==> config.mk <==
export PLATFORM = asap7
export DESIGN_NAME = serial_word_comparator
export DESIGN_NICKNAME = d
export VERILOG_FILES = /design/src/rtl/cmp_pkg.sv /design/src/rtl/comparator_8bit.sv /design/src/rtl/serial_word_comparator.sv
export SDC_FILE = /design/constraint.sdc
export NUM_CORES = 1
export LEC_CHECK = 0
export ABC_AREA = 1
export BUFFER_PORTS_ARGS = -buffer_cell BUFx2_ASAP7_75t_R
export CAP_MARGIN = 20
export CORE_UTILIZATION = 50
export CORNER = TC
export CTS_CLUSTER_DIAMETER = 10
export CTS_CLUSTER_SIZE = 30
export DETAILED_ROUTE_END_ITERATION = 7
export GPL_TIMING_DRIVEN = 0
export PLACE_DENSITY = 0.8
export SLEW_MARGIN = 20
export SYNTH_ARGS = -nofsm -noshare
export SYNTH_HDL_FRONTEND = slang
export SYNTH_SLANG_ARGS = --single-unit
==> constraint.sdc <==
# times in ps, capacitances in fF
create_clock -name clk -period 315 [get_ports clk]
set_clock_uncertainty 5 [all_clocks]
set_input_delay 94.5 -clock clk [delete_from_list [all_inputs] [get_ports clk]]
set_output_delay 94.5 -clock clk [all_outputs]
set_load 5 [all_outputs]
==> src/rtl/cmp_pkg.sv <==
// cmp_pkg
//   Shared types for byte-serial compare logic.
//   BYTE_W       : width of one compared slice
//   scan_state_t : controller state encoding
//   cmp_result_t : one-hot magnitude result {equal, greater, less};
//                  all-zero means "no result yet"
package cmp_pkg;

    localparam int BYTE_W = 8;

    typedef enum logic {
        IDLE = 1'b0,
        SCAN = 1'b1
    } scan_state_t;

    typedef struct packed {
        logic equal;
        logic greater;
        logic less;
    } cmp_result_t;

endpackage : cmp_pkg

==> src/rtl/comparator_8bit.sv <==
// comparator_8bit
//   Combinational unsigned magnitude compare of two bytes.
//   i_a, i_b   : operands
//   o_equal    : i_a == i_b
//   o_greater  : i_a >  i_b
//   o_less     : i_a <  i_b
module comparator_8bit
    import cmp_pkg::*;
(
    input  logic [BYTE_W-1:0] i_a,
    input  logic [BYTE_W-1:0] i_b,
    output logic              o_equal,
    output logic              o_greater,
    output logic              o_less
);

    assign o_equal   = (i_a == i_b);
    assign o_greater = (i_a >  i_b);
    assign o_less    = (i_a <  i_b);

endmodule : comparator_8bit

==> src/rtl/serial_word_comparator.sv <==
// serial_word_comparator
//   Compares two NUM_BYTES-byte unsigned words one byte per clock, MSB
//   first, stopping at the first differing byte. NUM_BYTES legal: 2..8.
//   clk      : rising-edge clock
//   rst_n    : asynchronous active-low reset
//   start    : compare request, sampled only while busy=0
//   a_word   : operand A, latched on accepted start
//   b_word   : operand B, latched on accepted start
//   busy     : scan in progress
//   done     : one-cycle pulse, result flags updated this cycle
//   equal    : A == B for last completed compare
//   greater  : A >  B for last completed compare
//   less     : A <  B for last completed compare
//
//   state | meaning
//   IDLE  | waiting for start; result flags hold last compare
//   SCAN  | examining byte r_idx of the latched operands
module serial_word_comparator
    import cmp_pkg::*;
#(
    parameter int NUM_BYTES = 4
) (
    input  logic                        clk,
    input  logic                        rst_n,
    input  logic                        start,
    input  logic [BYTE_W*NUM_BYTES-1:0] a_word,
    input  logic [BYTE_W*NUM_BYTES-1:0] b_word,
    output logic                        busy,
    output logic                        done,
    output logic                        equal,
    output logic                        greater,
    output logic                        less
);

    localparam int IDX_W = $clog2(NUM_BYTES);

    scan_state_t                           r_state;
    scan_state_t                           w_state_nxt;
    logic [IDX_W-1:0]                      r_idx;
    logic [IDX_W-1:0]                      w_idx_nxt;
    logic [NUM_BYTES-1:0][BYTE_W-1:0]      r_a;
    logic [NUM_BYTES-1:0][BYTE_W-1:0]      r_b;
    cmp_result_t                           r_result;
    cmp_result_t                           w_result_nxt;
    logic                                  r_done;
    logic                                  w_done_nxt;
    logic                                  w_load;

    logic [BYTE_W-1:0]                     w_a_byte;
    logic [BYTE_W-1:0]                     w_b_byte;
    logic                                  w_byte_eq;
    logic                                  w_byte_gt;
    logic                                  w_byte_lt;

    assign w_a_byte = r_a[r_idx];
    assign w_b_byte = r_b[r_idx];

    comparator_8bit u_cmp (
        .i_a       (w_a_byte),
        .i_b       (w_b_byte),
        .o_equal   (w_byte_eq),
        .o_greater (w_byte_gt),
        .o_less    (w_byte_lt)
    );

    always_ff @(posedge clk or negedge rst_n) begin
        if (!rst_n) begin
            r_state  <= IDLE;
            r_idx    <= '0;
            r_done   <= 1'b0;
            r_result <= '0;
        end else begin
            r_state  <= w_state_nxt;
            r_idx    <= w_idx_nxt;
            r_done   <= w_done_nxt;
            r_result <= w_result_nxt;
        end
    end

    // Operands only load from IDLE, so a start during a scan cannot
    // disturb the bytes still being examined.
    always_ff @(posedge clk or negedge rst_n) begin
        if (!rst_n) begin
            r_a <= '0;
            r_b <= '0;
        end else if (w_load) begin
            r_a <= a_word;
            r_b <= b_word;
        end
    end

    always_comb begin
        w_state_nxt  = r_state;
        w_idx_nxt    = r_idx;
        w_done_nxt   = 1'b0;
        w_result_nxt = r_result;
        w_load       = 1'b0;
        case (r_state)
            IDLE: begin
                if (start) begin
                    w_load      = 1'b1;
                    w_idx_nxt   = IDX_W'(NUM_BYTES - 1);
                    w_state_nxt = SCAN;
                end
            end
            SCAN: begin
                // Byte 0 always terminates, so idx never underflows.
                if (!w_byte_eq || (r_idx == '0)) begin
                    w_result_nxt.equal   = w_byte_eq;
                    w_result_nxt.greater = w_byte_gt;
                    w_result_nxt.less    = w_byte_lt;
                    w_done_nxt           = 1'b1;
                    w_state_nxt          = IDLE;
                end else begin
                    w_idx_nxt = r_idx - IDX_W'(1);
                end
            end
            default: begin
                w_state_nxt = IDLE;
            end
        endcase
    end

    assign busy    = (r_state == SCAN);
    assign done    = r_done;
    assign equal   = r_result.equal;
    assign greater = r_result.greater;
    assign less    = r_result.less;

endmodule : serial_word_comparator
==> results of run 1 <==
[worst min path at each step]
stage / endpoint / slack, ps
floorplan: greater$_DFFE_PN0P_ / 49
global placement: greater$_DFFE_PN0P_ / 51
detailed placement: greater$_DFFE_PN0P_ / 52
CTS: r_a[9]$_DFFE_PN0P_ / 43
global route: r_b[26]$_DFFE_PN0P_ / 40
finish: r_b[27]$_DFFE_PN0P_ / 44
[flip-flops by register name (all words and copies together), names as in the netlist]
signal / cells
busy: 1
done: 1
equal: 1
greater: 1
less: 1
r_a: 32
r_b: 32
r_idx: 2
[metal layers]
layer | routed length (µm) | track usage, % | up-vias | share of wire (%)
M4 | 97 | 2.297 | 49 | 8.6
M1 | - | - | 1571 | -
M6 | 0 | 0 | 0 | 0
M3 | 574 | 17.86 | 219 | 51
M2 | 396 | 18.57 | 2174 | 35
M5 | 54 | 3.658 | 0 | 4.8
M7 | 0 | 0 | - | 0
[where the power goes]
group / internal (W) / switching (W)
Sequential: 0.000447 / 0.000122
Clock: 0.000109 / 0.0000884
Combinational: 0.000352 / 0.000393
[metrics by stage]
stage	util [%]	setup TNS, ps	hold slack, ps	instance area, µm²
finish	62.44	-218.1	43.65	73.56
global route	62.44	-297.8	39.78	73.56
CTS	62.26	-217.6	42.93	73.35
detailed placement	60.14	-236.1	51.70	70.84
global placement	60.12	-204.6	51.20	70.83
floorplan	-	-63.08	49.12	63.32
[critical path, stage by stage, from the launching register on]
cell and delay, ps:
DFFASRHQNx1 61, BUFx12 31, BUFx3 22, NOR2x1 16
NAND2x1 16, NAND2x1 13, NOR2x1 20, XNOR2x2 39
NOR2x1 13, NAND2x1 14, OAI21x1 33, BUFx3 29
NAND3x1 12, NAND2x2 14
[logic make-up (layout without fill, tap and decap cells)]
group	count (synthesis)	count (layout)	share of synthesized area (%)
DFF	71	71	44.78
AOI/OAI and AO/OA	123	123	20.84
buffers and inverters	61	156	8.200
other	1	71	0.07278
and+or+nand+nor	152	152	23.68
xor gates and xnor gates	9	9	2.426
[what timing repair did]
action | 4_1_cts | 5_1_grt
setup buffers | 5 | 2
resized for setup | 2 | 1
gates cloned | 1 | 0
pin swaps | 4 | 5
setup endpoints to repair | 7 | 7
[area by class of cell]
class	instances	share of cell area [%]
inverter	36	2.319
sequential	71	36.59
clock inverter	1	0.09911
buffer	25	4.400
multi-input combinational	284	38.59
tap	80	3.171
clock buffer	15	2.517
timing repair buffer	79	8.087
tie	71	4.222
[placed cells by master, fill, tap and decap left out, types with 2 or more instances in the layout]
| cell | count |
|---|---|
| BUFx12f | 4 |
| INVx1 | 33 |
| NAND3x1 | 2 |
| NAND2x2 | 7 |
| INVx2 | 2 |
| OAI21x1 | 31 |
| XOR2x2 | 5 |
| AO21x1 | 65 |
| XNOR2x2 | 3 |
| AND2x2 | 11 |
| NAND2x1 | 20 |
| BUFx3 | 8 |
| NOR2x1 | 101 |
| TIEHIx1 | 71 |
| DFFASRHQNx1 | 71 |
| NOR2x2 | 6 |
| AOI22x1 | 2 |
| NOR3x1 | 2 |
| BUFx4 | 9 |
| BUFx6f | 6 |
| BUFx2 | 86 |
| AOI21x1 | 23 |
| BUFx10 | 4 |
==> impl_results.md, run 1 <==
- Status: finished, violations left
- Failing checks: negative setup slack
- WHS Path Cells: 2
- Syn Inst Count: 417
- CTS Buf Count: 9
- Number of max-cap violations: 0
- Dpl cells: 638
- Proportion of layout cells with a drive suffix above 1: 27.15%
- Antenna diodes: 0
- Via Count: 4013
- Initial Utilization: 51.02%
- Aggregate global routing overflow: 0
- Layout area overhead: 22.39%
- Clk slew on worst S/H paths: 24 ps
- DIE WIDTH: 12.96 µm
- Final GP Congestion: 0.5367
- Hold path start: b_word[27]
- CP max FO: 6
- Post-synthesis register bit count: 71
- Setup-failing EPs final: 7
- Max Clock Freq: 2804 MHz
- Worst-Margin Slew: 238.9 ps
- P per Cell Area: 20550 nW/µm²
- CTS root buf: BUFx4
- Number of global-route vias before repair: 4070
- Wire per inst: 1.696 µm
- FP Rows: 40
- Final WS setup: -41.59 ps
- CTS Hold Buffers Added: 0
- Synth top area cells: DFFASRHQNx1, NOR2x1, AO21x1
- Worst min path class: in -> reg
- DRT iter0 DRCs: 92
- Yosys warns: 1
- Critical R2R Capture: less$_DFFE_PN0P_
- Pins Over Slew Limit: 0
- Worst Reg-to-Reg Cells: 13
- Most frequent cell after synthesis: NOR2x1
- Cell Count, Final, Fillers Out: 662
- IO Pins: 72
- Total track usage: 8.627%
- Top post-synthesis cells by count: NOR2x1, DFFASRHQNx1, AO21x1, INVx1, OAI21x1
- # DRC: 0
- ANT nets after route: 0
- Max clock buf depth: 2
- CTS H-tree lvls: 3
- Required @ worst endpoint: 356 ps
- RSZ-0062 raised after global routing: yes
- Area of the multi-input gates: 28.39 µm²
- Drt total wl: 1123 µm
- Nets: 644
- Pwr Total: 0.001512 W
- Worst slew margin: 25.34%
- First-pass GRT wire length: 1831 µm
- Die Ht: 12.96 µm
- Drt via density: 6.062
- Setup slack, reg-to-reg: -42 ps
- CTS Sinks: 71
- Core ar.: 117.8 µm²
- Worst setup path endpoint: less$_DFFE_PN0P_
- Dpl ws: -46.54 ps
- Fin crit period: 356.6 ps
- 1st-pass router iterations: 3
- Syn Area/Cell: 0.1441 µm²
- Worst VDD drop: 9.021 mV
- Worst setup path startpoint: r_idx[0]$_DFFE_PN0P_
- Dominant cell type by area after synthesis: DFFASRHQNx1
- Async set or reset register ratio after synthesis: 100.0%
- FILL cells: 617
- Register area share after synthesis: 44.78%
- Pin count of the biggest net entering global routing: 72
- Clock tree from TritonCTS: done
- Origin of the critical flop-to-flop path: r_idx[0]$_DFFE_PN0P_
- P_leak: 52.23 nW
- Worst-Skew Late Latency: 63 ps
- IO Port Bufs: 71
- Crit path kind: reg -> reg
- Post-synthesis cell area: 60.10 µm²
- Setup crit start kind: flop
- Share of the synthesized area in the top cell type: 44.78%
- Crit path capture type: flop
- Main synth FF type: DFFASRHQNx1
- Tcrit/Tclk final: 113.2%
- Reg area: 26.91 µm²
- Final hold vios: 0
- Die Area: 168.0 µm²
- Post-DP HPWL: 881.9 µm
- Critical Path AT: 398 ps
- Distinct cells, synth: 29
Note: power is estimated with default switching activity, not from simulation.
==> run 2: changes to the inputs <==
--- a/config.mk
+++ b/config.mk
@@ -13,8 +13,9 @@
 export CTS_CLUSTER_DIAMETER = 10
 export CTS_CLUSTER_SIZE = 30
 export DETAILED_ROUTE_END_ITERATION = 7
-export GPL_TIMING_DRIVEN = 0
+export GPL_TIMING_DRIVEN = 1
 export PLACE_DENSITY = 0.8
+export SKIP_LAST_GASP = 1
 export SLEW_MARGIN = 20
 export SYNTH_ARGS = -nofsm -noshare
 export SYNTH_HDL_FRONTEND = slang
==> impl_results.md, run 2 (synthesis gave the netlist of run 1 again) <==
- Status: finished, violations left
- Failing checks: negative setup slack
- Most frequent cells in the layout: NOR2x1, DFFASRHQNx1, TIEHIx1, BUFx2, AO21x1
- Final WS setup: -37.15 ps
- P_leak: 53.43 nW
- Slowest CP cell: DFFASRHQNx1
- Clock tree from TritonCTS: done
- Max clock buf depth: 2
- Worst-path cell chain: BUFx6f, BUFx6f, AOI21x1, OAI21x1, NAND2x1, XNOR2x2, NOR2x1, NAND2x1, OAI21x1, BUFx3, OA21x2
- CP max FO: 7
- M4 wire len: 101 µm
- Fin crit period: 352.1 ps
- Max incr delay on CP: 66 ps
- CTS root buf: BUFx4
- Worst VDD drop: 10.33 mV
- Worst-Skew Late Latency: 64 ps
- 1st-pass router iterations: 4
- Drt total wl: 1102 µm
- Required @ worst endpoint: 358 ps
- CP bufs+invs: 3
- Layout area overhead: 23.77%
- IO Port Bufs: 71
- WL M3: 552 µm
- Pin count of the biggest net entering global routing: 72
- Setup-failing EPs final: 7
- Clk slew on worst S/H paths: 23 ps
- Aggregate global routing overflow: 0
- Tcrit/Tclk final: 111.8%
- IO Pins: 72
- FP Rows: 40
- Post-layout instance area: 74.39 µm²
- Dpl cells: 642
- RSZ-0062 raised after global routing: yes
- Crit path capture type: flop
- Initial Utilization: 51.02%
- Max Clock Freq: 2840 MHz
- Proportion of layout cells with a drive suffix above 1: 28.93%
- Worst-Margin Slew: 131.1 ps
- CP top delay family: buffers and inverters
- ANT nets after route: 0
- CTS H-tree lvls: 3
- Cell Count, Final, Fillers Out: 671
- Critical Path AT: 395 ps
- Post-DP Area: 70.74 µm²
- First-pass GRT wire length: 1756 µm
- Wire per inst: 1.642 µm
- CTS Sinks: 71
- Die Ht: 12.96 µm
- Setup crit start kind: flop
- Final hold vios: 0
- Most common library cell in the layout ignoring fill and taps: NOR2x1
- Number of global-route vias before repair: 3964
- Nets: 654
- Core ar.: 117.8 µm²
- P per Cell Area: 20480 nW/µm²
- Number of max-cap violations: 0
- Total track usage: 8.252%
- Post-DP HPWL: 810.5 µm
- DRT iter0 DRCs: 90
- DIE WIDTH: 12.96 µm
- Die Area: 168.0 µm²
- CTS Buf Count: 9
- Pins Over Slew Limit: 0
- Via Count: 4015
- Worst min path class: in -> reg
- Largest regs: r_a x32, r_b x32, r_idx x2
- # DRC: 0
- CTS Hold Buffers Added: 0
- M2 wire length: 403 µm
- Crit path kind: reg -> reg
- Antenna diodes: 0
- Drt via density: 5.984
- Final GP Congestion: 0.5328
- Worst slew margin: 59.04%
run 2: report_power, final:
part / switching (W) / internal (W)
Clock: 0.0000899 / 0.0000986
Sequential: 0.000123 / 0.000447
Combinational: 0.000400 / 0.000365
Total: 0.000613 / 0.000911
run 2: path summary, 6_finish.rpt:
kind	to	slack (ps)	cells past startpoint	from
worst min register to register	greater$_DFFE_PN0P_	52	1	greater$_DFFE_PN0P_
max in group asynchronous	r_b[26]$_DFFE_PN0P_	214	2	rst_n
worst min-delay path	r_b[6]$_DFFE_PN0P_	43	2	b_word[6]
worst max-delay path	equal$_DFFE_PN0P_	-37	11	r_idx[0]$_DFFE_PN0P_
min in group asynchronous	r_a[14]$_DFFE_PN0P_	47	2	rst_n
worst max register to register	equal$_DFFE_PN0P_	-37	11	r_idx[0]$_DFFE_PN0P_
run 2: metal layers:
metal	up-vias	track usage (%)	part of all wire (%)
M1	1589	-	-
M2	2159	17.73	37
M3	208	16.56	50
M4	59	3.278	9.2
M5	0	3.139	4.1
M6	0	0	0
M7	-	0	0
run 2: timing repair:
action | CTS | global route
pin swaps | 5 | 10
gates cloned | 1 | 2
setup buffers | 2 | 10
setup endpoints to repair | 7 | 7
gates resized for setup | 9 | 8
run 2: stage by stage:
stage                     TNS (ps)  setup slack (ps)  utilization [%]  total power, W  hold WS [ps]
after global routing        -258.9            -46.25            63.14        0.001582         37.61
after floorplan             -63.08            -20.82                -        0.001202         49.12
after detailed placement    -188.2            -33.87            60.05        0.001319         53.44
final                       -187.9            -37.15            63.14        0.001524         42.85
after CTS                   -156.7            -31.85            62.08        0.001510         40.87
after global placement      -160.4            -28.96            60.05        0.001306         51.58
run 2: final cells by class:
type / count / area [µm²]
clock inverter: 2 / 0.1458
timing repair inverter: 1 / 0.1021
sequential: 71 / 26.91
tap: 80 / 2.333
timing repair buffer: 113 / 9.754
inverter: 36 / 1.764
clock buffer: 13 / 1.648
tie: 71 / 3.106
multi-input combinational: 284 / 28.62
fill: 631 / 43.42
==> run 3: changes to the inputs <==
--- a/config.mk
+++ b/config.mk
@@ -15,6 +15,7 @@
 export DETAILED_ROUTE_END_ITERATION = 7
 export GPL_TIMING_DRIVEN = 1
 export PLACE_DENSITY = 0.8
+export RECOVER_POWER = 25
 export SKIP_LAST_GASP = 1
 export SLEW_MARGIN = 20
 export SYNTH_ARGS = -nofsm -noshare
==> impl_results.md, run 3 (synthesis gave the netlist of run 1 again) <==
- Status: finished, violations left
- Failing checks: negative setup slack
- Initial Utilization: 51.02%
- Reg power frac: 37.4%
- Origin of the critical flop-to-flop path: r_idx[0]$_DFFE_PN0P_
- Max Clock Freq: 2840 MHz
- Area of the multi-input gates: 28.62 µm²
- P_leak: 53.29 nW
- Clk slew on worst S/H paths: 23 ps
- Max clock buf depth: 2
- FILL cells: 629
- CTS Sinks: 71
- Required @ worst endpoint: 358 ps
- Max incr delay on CP: 66 ps
- Most frequent cells in the layout: NOR2x1, BUFx2, DFFASRHQNx1, TIEHIx1, AO21x1
- Layout area overhead: 23.65%
- Tcrit/Tclk final: 111.8%
- Clock share of power: 12.4%
- Post-DP HPWL: 810.5 µm
- CP max FO: 7
- Worst Reg-to-Reg Cells: 11
- Proportion of layout cells with a drive suffix above 1: 28.93%
- Dpl ws: -33.87 ps
- Wire per inst: 1.644 µm
- P per Cell Area: 20500 nW/µm²
- Reg area: 26.91 µm²
- DRT iter0 DRCs: 90
- Final hold vios: 0
- Switching part of the total power: 40.22%
- Pin count of the biggest net entering global routing: 72
- CTS root buf: BUFx4
- IO Pins: 72
- Antenna diodes: 0
- Final WS setup: -37.15 ps
- Setup slack, reg-to-reg: -37 ps
- CTS Buf Count: 9
- Aggregate global routing overflow: 0
- WHS Path Cells: 2
- DIE WIDTH: 12.96 µm
- Number of max-cap violations: 0
- Switch Pwr: 0.0006129 W
- CTS H-tree lvls: 3
- IO Port Bufs: 71
- ANT nets after route: 0
- Core ar.: 117.8 µm²
- Pins Over Slew Limit: 0
- Worst-path cell chain: BUFx6f, BUFx6f, AOI21x1, OAI21x1, NAND2x1, XNOR2x2, NOR2x1, NAND2x1, OAI21x1, BUFx3, OA21x2
- Pwr Total: 0.001524 W
- Worst-Skew Late Latency: 64 ps
- Worst-Margin Slew: 316.7 ps
- Dpl cells: 642
- Worst VDD drop: 10.33 mV
- Worst min path class: in -> reg
- Most common library cell in the layout ignoring fill and taps: NOR2x1
- Die Ht: 12.96 µm
- FP Rows: 40
- Final GP Congestion: 0.5328
- Drt via density: 5.987
- Total track usage: 8.252%
- Slowest CP cell: DFFASRHQNx1
- Hold slack: 42.87 ps
- Setup crit start kind: flop
- Setup-failing EPs final: 7
- Worst setup path startpoint: r_idx[0]$_DFFE_PN0P_
- # DRC: 0
- Largest regs: r_a x32, r_b x32, r_idx x2
- Comb pwr share: 50.2%
- Internal: 0.0009108 W
- Critical Path AT: 395 ps
- Worst slew margin: 1.019%
- Cell Count, Final, Fillers Out: 671
- Clock tree from TritonCTS: done
- First-pass GRT wire length: 1756 µm
- Worst setup path endpoint: equal$_DFFE_PN0P_
- Nets: 654
- CTS Hold Buffers Added: 0
- Number of global-route vias before repair: 3964
- Drt total wl: 1103 µm
- Crit path capture type: flop
- 1st-pass router iterations: 4
- RSZ-0062 raised after global routing: yes
- Fin crit period: 352.1 ps
- Via Count: 4017
- Crit path kind: reg -> reg
- Die Area: 168.0 µm²
- Critical R2R Capture: equal$_DFFE_PN0P_
- Final Util: 63.08%
run 3: cell count changes in the layout (fill, tap and decap cells not counted):
cell / before / now
BUFx2: 71 / 72
BUFx6f: 12 / 11
run 3: cell type report:
cell class / instances / share of cell area [%]
Tie cell: 71 / 4.179
Multi-Input combinational cell: 284 / 38.51
Clock inverter: 2 / 0.1962
Clock buffer: 13 / 2.217
Timing Repair inverter: 1 / 0.1373
Inverter: 36 / 2.374
Sequential cell: 71 / 36.22
Tap cell: 80 / 3.139
Timing Repair Buffer: 113 / 13.03
run 3: repair_timing:
item / in CTS / in global routing
pin swaps: 5 / 10
resized for setup: 9 / 8
gates cloned: 1 / 2
setup buffers: 2 / 10
setup endpoints to repair: 7 / 7
run 3: worst min-delay path by stage:
| stage | start | end |
|---|---|---|
| finish | b_word[6] | r_b[6]$_DFFE_PN0P_ |
| global route | b_word[15] | r_b[15]$_DFFE_PN0P_ |
| CTS | b_word[6] | r_b[6]$_DFFE_PN0P_ |
| detailed placement | greater$_DFFE_PN0P_ | greater$_DFFE_PN0P_ |
| global placement | greater$_DFFE_PN0P_ | greater$_DFFE_PN0P_ |
| floorplan | greater$_DFFE_PN0P_ | greater$_DFFE_PN0P_ |
run 3: per-layer routing:
layer | routed length (µm) | global-route usage, %
M4 | 101 | 3.278
M7 | 0 | 0
M3 | 552 | 16.56
M6 | 0 | 0
M2 | 403 | 17.73
M5 | 45 | 3.139
run 3: metrics by stage:
step / cell area [µm²] / setup TNS (ps)
floorplan: 63.32 / -63.08
global placement: 70.74 / -160.4
detailed placement: 70.74 / -188.2
CTS: 73.13 / -156.7
global route: 74.31 / -258.9
finish: 74.31 / -187.9
run 3: critical path, delay by kind of cell, from the launching register on:
kind | cells | cell delay [ps]
AOI/OAI and AO/OA | 4 | 85
xor gates and xnor gates | 1 | 39
buffers and inverters | 3 | 88
DFF | 1 | 66
and+or+nand+nor | 3 | 49
run 3: power groups by stage:
stage	Combinational [W]	Clock [W]	Sequential, W
4_1_cts	0.000748	0.000191	0.000571
5_1_grt	0.000803	0.000200	0.000579
6_report	0.000765	0.000188	0.000570
3_3_place_gp	0.000730	0	0.000576
3_5_place_dp	0.000742	0	0.000577
2_1_floorplan	0.000644	0	0.000559
